File: config.mk
export PLATFORM = asap7
export DESIGN_NAME = serial_adder
export DESIGN_NICKNAME = d
export VERILOG_FILES = /design/src/rtl/serial_arith_pkg.sv /design/src/rtl/serial_adder_full_adder.sv /design/src/rtl/serial_adder.sv
export SDC_FILE = /design/constraint.sdc
export NUM_CORES = 1
export LEC_CHECK = 0
export BUFFER_PORTS_ARGS = -buffer_cell BUFx2_ASAP7_75t_R
export CORE_MARGIN = 1
export CORE_UTILIZATION = 50
export CORNER = TC
export DETAILED_ROUTE_END_ITERATION = 7
export GPL_TIMING_DRIVEN = 0
export PLACE_DENSITY_LB_ADDON = 0.05
export SYNTH_ARGS = -nofsm -noshare
export SYNTH_HDL_FRONTEND = slang
export SYNTH_HIERARCHICAL = 1
export SYNTH_MINIMUM_KEEP_SIZE = 0
export SYNTH_SLANG_ARGS = --single-unit
export TNS_END_PERCENT = 30
File: constraint.sdc
# times in ps, capacitances in fF
create_clock -name clk -period 320 [get_ports clk]
set_input_delay 64 -clock clk [delete_from_list [all_inputs] [get_ports clk]]
set_output_delay 64 -clock clk [all_outputs]
set_load 5 [all_outputs]
File: src/rtl/serial_arith_pkg.sv
// Shared definitions for the bit-serial arithmetic blocks.
//   state_e : FSM states used by the serial datapaths (2-bit encoding)
//   ARITH_W : default operand width for the arithmetic set
package serial_arith_pkg;

  localparam int ARITH_W = 4;

  typedef enum logic [1:0] {
    S_IDLE  = 2'd0,
    S_SHIFT = 2'd1,
    S_DONE  = 2'd2
  } state_e;

endpackage

File: src/rtl/serial_adder_full_adder.sv
// 1-bit full adder cell, purely combinational.
// Ports:
//   a_i, b_i  : operand bits
//   cin_i     : carry in
//   s_o       : sum bit
//   cout_o    : carry out (majority of the three inputs)
module full_adder (
  input  logic a_i,
  input  logic b_i,
  input  logic cin_i,
  output logic s_o,
  output logic cout_o
);

  assign s_o    = a_i ^ b_i ^ cin_i;
  assign cout_o = (a_i & b_i) | (a_i & cin_i) | (b_i & cin_i);

endmodule

File: src/rtl/serial_adder.sv
// Bit-serial unsigned adder: adds two WIDTH-bit operands LSB-first, one bit
// per clock, through a single full-adder cell and a registered carry. The
// last result is held on sum/cout until the next addition completes.
// Ports:
//   clk   : system clock, rising edge
//   rst   : asynchronous active-high reset
//   start : request an addition (accepted only in IDLE)
//   a, b  : operands, captured on the accepting edge
//   sum   : registered (a+b) mod 2^WIDTH
//   cout  : registered carry-out
//   busy  : high while the addition is in progress
//   done  : one-cycle pulse when sum/cout are updated
module serial_adder
  import serial_arith_pkg::*;
#(
  parameter int WIDTH = ARITH_W
) (
  input  logic             clk,
  input  logic             rst,
  input  logic             start,
  input  logic [WIDTH-1:0] a,
  input  logic [WIDTH-1:0] b,
  output logic [WIDTH-1:0] sum,
  output logic             cout,
  output logic             busy,
  output logic             done
);

  localparam int CNT_W = (WIDTH > 1) ? $clog2(WIDTH) : 1;
  localparam logic [CNT_W-1:0] CNT_LAST = CNT_W'(WIDTH - 1);

  state_e             state_q;
  logic [WIDTH-1:0]   a_sh_q, b_sh_q, acc_q;
  logic [WIDTH-1:0]   sum_q;
  logic [CNT_W-1:0]   cnt_q;
  logic               carry_q, cout_q, busy_q, done_q;

  logic               s_bit, c_bit;
  logic [WIDTH-1:0]   acc_d;

  full_adder u_fa (
    .a_i    (a_sh_q[0]),
    .b_i    (b_sh_q[0]),
    .cin_i  (carry_q),
    .s_o    (s_bit),
    .cout_o (c_bit)
  );

  // New sum bit enters at the MSB so that after WIDTH shifts the LSB-first
  // stream lands in its natural bit order.
  generate
    if (WIDTH > 1) begin : g_acc_wide
      assign acc_d = {s_bit, acc_q[WIDTH-1:1]};
    end else begin : g_acc_one
      assign acc_d = s_bit;
    end
  endgenerate

  always_ff @(posedge clk or posedge rst) begin
    if (rst) begin
      state_q <= S_IDLE;
      a_sh_q  <= '0;
      b_sh_q  <= '0;
      acc_q   <= '0;
      cnt_q   <= '0;
      carry_q <= 1'b0;
      sum_q   <= '0;
      cout_q  <= 1'b0;
      busy_q  <= 1'b0;
      done_q  <= 1'b0;
    end else begin
      case (state_q)
        S_IDLE: begin
          done_q <= 1'b0;
          if (start) begin
            a_sh_q  <= a;
            b_sh_q  <= b;
            acc_q   <= '0;
            cnt_q   <= '0;
            carry_q <= 1'b0;
            busy_q  <= 1'b1;
            state_q <= S_SHIFT;
          end
        end
        S_SHIFT: begin
          acc_q   <= acc_d;
          a_sh_q  <= a_sh_q >> 1;
          b_sh_q  <= b_sh_q >> 1;
          carry_q <= c_bit;
          cnt_q   <= cnt_q + CNT_W'(1);
          if (cnt_q == CNT_LAST) begin
            sum_q   <= acc_d;
            cout_q  <= c_bit;
            busy_q  <= 1'b0;
            done_q  <= 1'b1;
            state_q <= S_DONE;
          end
        end
        S_DONE: begin
          // Start requests are ignored here; the next one is taken in IDLE.
          done_q  <= 1'b0;
          state_q <= S_IDLE;
        end
        default: begin
          busy_q  <= 1'b0;
          done_q  <= 1'b0;
          state_q <= S_IDLE;
        end
      endcase
    end
  end

  assign sum  = sum_q;
  assign cout = cout_q;
  assign busy = busy_q;
  assign done = done_q;

endmodule
# Word-level counts from Yosys, hierarchy flattened
# Index checks and enable logic that the tools add are counted.
# W data, S select, Z words.
dict set report word_totals {
  ff_bits 24
  inputBits 11
  output_inout_bits 7
  word_cells 48
}
dict set report classes {
  addsub 1
  eq_ne 5
  n_mux 18
  bitwise_logic 8
  reduce_logical 6
}
# cell n
set op_table {}
lappend op_table {{$pmux W4 S2} 3}
lappend op_table {{$mux W4} 3}
lappend op_table {{$pmux W2 S2} 2}
lappend op_table {{$mux W2} 3}
lappend op_table {{$reduce_and A2 Y1} 3}
lappend op_table {{$mux W1} 5}
lappend op_table {{$eq A2 B2 Y1 const B} 2}
lappend op_table {{$ne A2 B2 Y1 const B} 2}
lappend op_table {{$and A1 B1 Y1} 3}
lappend op_table {{$pmux W1 S3} 1}
lappend op_table {{$reduce_and A3 Y1} 1}
lappend op_table {{$add A2 B1 Y2 const B} 1}
lappend op_table {{$eq A2 B1 Y1 const B} 1}
lappend op_table {{$logic_not A2 Y1} 1}
lappend op_table {{$or A1 B1 Y1} 2}
lappend op_table {{$pmux W1 S2} 1}
lappend op_table {{$reduce_bool A2 Y1} 1}
lappend op_table {{$xor A1 B1 Y1} 2}
lappend op_table {{$not A1 Y1} 1}

# Logic depth before layout (Yosys ltp)
dict set report logic_depth {
  depth_word 4
  depth_mapped 5
  ltp_nobuf 5
}

# Cells and area by module
# Netlist, hierarchy kept.
# mod n_inst cells_per_inst area_each_um2 seq_area_each_um2
set modules_own_cells {}
lappend modules_own_cells {serial_adder 1 105 16.402 8.719}
lappend modules_own_cells {full_adder 1 3 0.350 0.000}

# Worst setup path before layout
# Ideal clock, no wire load.
dict set report synth_path {
  path_type {flip-flop to flip-flop}
  from {register b_sh_q[0]}
  to {register sum_q[3] (netlist: sum[3])}
  setup_ps 8.5
  arrival_time_ps 206.7
  required_time_ps 311.5
  path_slack_ps 104.8
  path_stages_with_launch 6
  path_buffers 0
  synth_period_minus_slack_ps 215.2
  cell_sequence {DFFASRHQNx1 -> INVx1 -> FAx1 -> INVx3 -> OR4x2 -> OA21x2}
}
dict set report synth_between {
  elab_chain_len 2
}
# element line
set synth_rtl {}
lappend synth_rtl {{start, declared} serial_adder.sv:33} ;# logic [WIDTH-1:0] a_sh_q, b_sh_q, acc_q;
lappend synth_rtl {{start signal, assigned} serial_adder.sv:88} ;# b_sh_q <= b_sh_q >> 1;
lappend synth_rtl {{$xor A1 B1 Y1 (2 in a row)} serial_adder_full_adder.sv:15} ;# assign s_o = a_i ^ b_i ^ cin_i;
lappend synth_rtl {{named net s_bit} serial_adder.sv:38} ;# logic s_bit, c_bit;
lappend synth_rtl {{end signal, assigned} serial_adder.sv:67} ;# sum_q <= '0;
lappend synth_rtl {{end signal, assigned} serial_adder.sv:92} ;# sum_q <= acc_d;
lappend synth_rtl {{end, declared} serial_adder.sv:34} ;# logic [WIDTH-1:0] sum_q;
# The timed path passes the listed nets, and every way through them passes these cells.
# A chain may end at the register's enable or synchronous reset.

# Final worst setup path
dict set report layout_path {
  from {register sum_q[0] (netlist: sum[0])}
  to {output sum[0]}
}
# element line
set layout_rtl {}
lappend layout_rtl {{end, declared} serial_adder.sv:23} ;# output logic [WIDTH-1:0] sum,
# No word-level cell between the ends.

==> out/qor.yml <==
timing:
  fmaxAchievable_mhz: 4380
  worst_pin_slew_ps: 189
  finalWorstSetupSlack_ps: 91.5
  finalCritPeriodShare_pct: 71.4
  drv_slew: 0
  fin_skew_ps: 5.60
  hold_violations: 0
  setup_violations: 0
  slew-limit-headroom_pct: 40.8
  fin_tns_setup_ps: 0
  rsz0062_at_grt: "no"
  layout_min_cycle_time_ps: 229
synth:
  ys_seq_area_share_pct: 52.0
  synthAdderAreaFrac_pct: 1.22
  synth_area_leaders: "DFFASRHQNx1, INVx1, AO32x1"
  syn-instance-count: 108
  ys_seq_elements: 23
  async_flop_share_pct: 100
  yosys.area.top_type: "DFFASRHQNx1"
  synth_comb_area_leader: "compound AO/OA/AOI/OAI gates"
  synth_cell_types: 27
  synth_xor_area_share_pct: 0
  synth_compound_area_share_pct: 23.9
  synth_commonest_cells: "INVx1, DFFASRHQNx1, AO32x1"
  post-synth-top-count-cell: "INVx1"
  syn_area_per_cell_um2: 0.155
  synth_area_um2: 16.8
  yosys.area_share.simple_pct: 12.5
  yosysWarnings: 33
  synth_top_area_share_pct: 52.0
  ys.flop_type: "DFFASRHQNx1"
hold_path:
  hold_path_depth: 3
  hp-class: "primary input to register"
  whs_endpoint: "a_sh_q[3]"
  worstHoldStart: "a[3]"
drt:
  wirelength_um: 287
  via_count: 1159
  m4WireLength_um: 19
  routedWlPerCell_um: 1.49
  ant_nets: 0
  dr_wl_m3_um: 148
  drt-m2-wl_um: 104
  dr.pass1.iters: 2
  drtIter0Drc: 1
  via_per_inst: 6.01
  drc_errors: 0
grt:
  grt_overflow_total: 0
  grt_max_degree: 24
  gr-max-usage-layer: "M3"
  gr-usage-m3_pct: 13.6
  grt_pass1_vias: 1130
  grt_pass1_wl_um: 470
  gr-usage-m4_pct: 1.89
  grt_usage_pct: 6.08
  m2_usage_pct: 11.8
cts:
  clockBufferDepth: 2
  cts_setup_buffers: 0
  root_buffer: "BUFx2"
  htreeDepth: 1
  worstSkewPairLatency_ps: 50
  cts_resized: 0
  cts_tree: "built"
  numClockSinks: 23
  cts.clk_slew.worst_paths_ps: 42
  cts_buffers: 3
  hold_buffers: 0
setup_path:
  worstSetupPathType: "register to output pin"
  worstPathArrival_ps: 165
  worstRegToRegCells: 5
  r2r_end: "sum[3]"
  startpoint_type: "register"
  crit_slowest_cell: "DFFASRHQNx1"
  crit_path_cell_trace: "INVx1, BUFx2"
  critPathCaptureType: "output pin"
  slowest_delay_ps: 73
  worstPathRequired_ps: 256
  cp_max_fo: 2
  r2r_slack_ps: 92
  r2r-start: "a_sh_q[0]"
finish:
  design_area_um2: 20.6
  final_cells: 193
  fillers: 183
  area_delta_synth_final_pct: 23.0
  drive_above_1_share_pct: 29.1
  diodes: 0
  nets: 164
place:
  dpl-instance-area_um2: 20.2
  post-place-ws_ps: 94.7
  post-place-cells: 189
  dp_hpwl_um: 221
  globalplace.congestion: 0.469
  portBuffers: 17
die:
  die_y_um: 7.79
  pin_count: 18
  die_area_um2: 60.7
  start_util_pct: 51.6
  rows: 21
  die_x_um: 7.79
  coreArea_um2: 32.5
power_and_ir_drop:
  power_uw: 441
  vdd_drop_max_mv: 11.3
  p_leak_nw: 11.9
  power.density_nw_per_um2: 21400
flow_run:
  drv_cap: 0
run_status:
  status: "finished, final reports clean"
==> flip-flops by register name, indices dropped and copies added (netlist names) <==
register	flops
busy	1
done	1
cnt_q	2
cout	1
a_sh_q	4
carry_q	1
b_sh_q	4
acc_q	3
sum	4
state_q	2
==> final cells by class <==
class / instances / area, um2 / share of cell area [%]
Clock buffer: 4 / 0.423 / 2.05
Timing Repair Buffer: 17 / 1.24 / 6.02
Inverter: 28 / 1.34 / 6.51
Tie cell: 23 / 1.01 / 4.88
Multi-Input combinational cell: 52 / 6.31 / 30.6
Tap cell: 42 / 1.22 / 5.94
Buffer: 4 / 0.335 / 1.63
Sequential cell: 23 / 8.72 / 42.3
==> cells by family (layout without fill, tap and decap cells) <==
| family | count (synthesis) | in the layout |
|---|---|---|
| fa+ha+maj | 1 | 1 |
| other cells | 1 | 23 |
| buf+inv | 32 | 53 |
| compound gates | 30 | 30 |
| simple gates | 21 | 21 |
| flops | 23 | 23 |
==> worst max-delay path by stage <==
stage / end / slack (ps) / depth (start not counted) / startpoint
2_1_floorplan: sum[3] / 105 / 5 / b_sh_q[0]
3_3_place_gp: sum[3] / 96 / 5 / a_sh_q[0]
3_5_place_dp: sum[3] / 95 / 5 / a_sh_q[0]
4_1_cts: sum[0] / 91 / 2 / sum[0]
5_1_grt: sum[0] / 85 / 2 / sum[0]
6_report: sum[0] / 91 / 2 / sum[0]
==> power breakdown <==
part,switching [mW],internal (mW)
logic,0.126,0.0964
registers,0.0292,0.141
clock network,0.0266,0.0228
total,0.182,0.260
==> cell usage in the layout, fill, tap and decap left out, types with 3 or more instances in the layout <==
master,Yosys,layout
AND3x1,6,6
AND4x1,5,5
AO22x1,4,4
AO32x1,7,7
AOI211x1,4,4
BUFx2,1,21
BUFx3,3,3
DFFASRHQNx1,23,23
INVx1,25,25
OA21x2,6,6
OR4x2,3,3
TIEHIx1,1,23
==> per-stage QoR <==
step	hold slack (ps)	util (%)
2_1_floorplan	55.2	-
3_3_place_gp	57.3	62.2
3_5_place_dp	57.9	62.2
4_1_cts	46.8	63.5
5_1_grt	44.9	63.5
6_report	46.6	63.5
==> metal layers <==
metal | vias up | part of all wire, %
M1 | 433 | -
M2 | 650 | 36
M3 | 61 | 52
M4 | 15 | 6.6
M5 | 0 | 5.2
M6 | 0 | 0
M7 | - | 0
==> critical path, delay by kind of cell (launching register included) <==
kind	cells	cell delay, ps
flops	1	73
buf+inv	2	42
(Power assumes the default switching activity.)
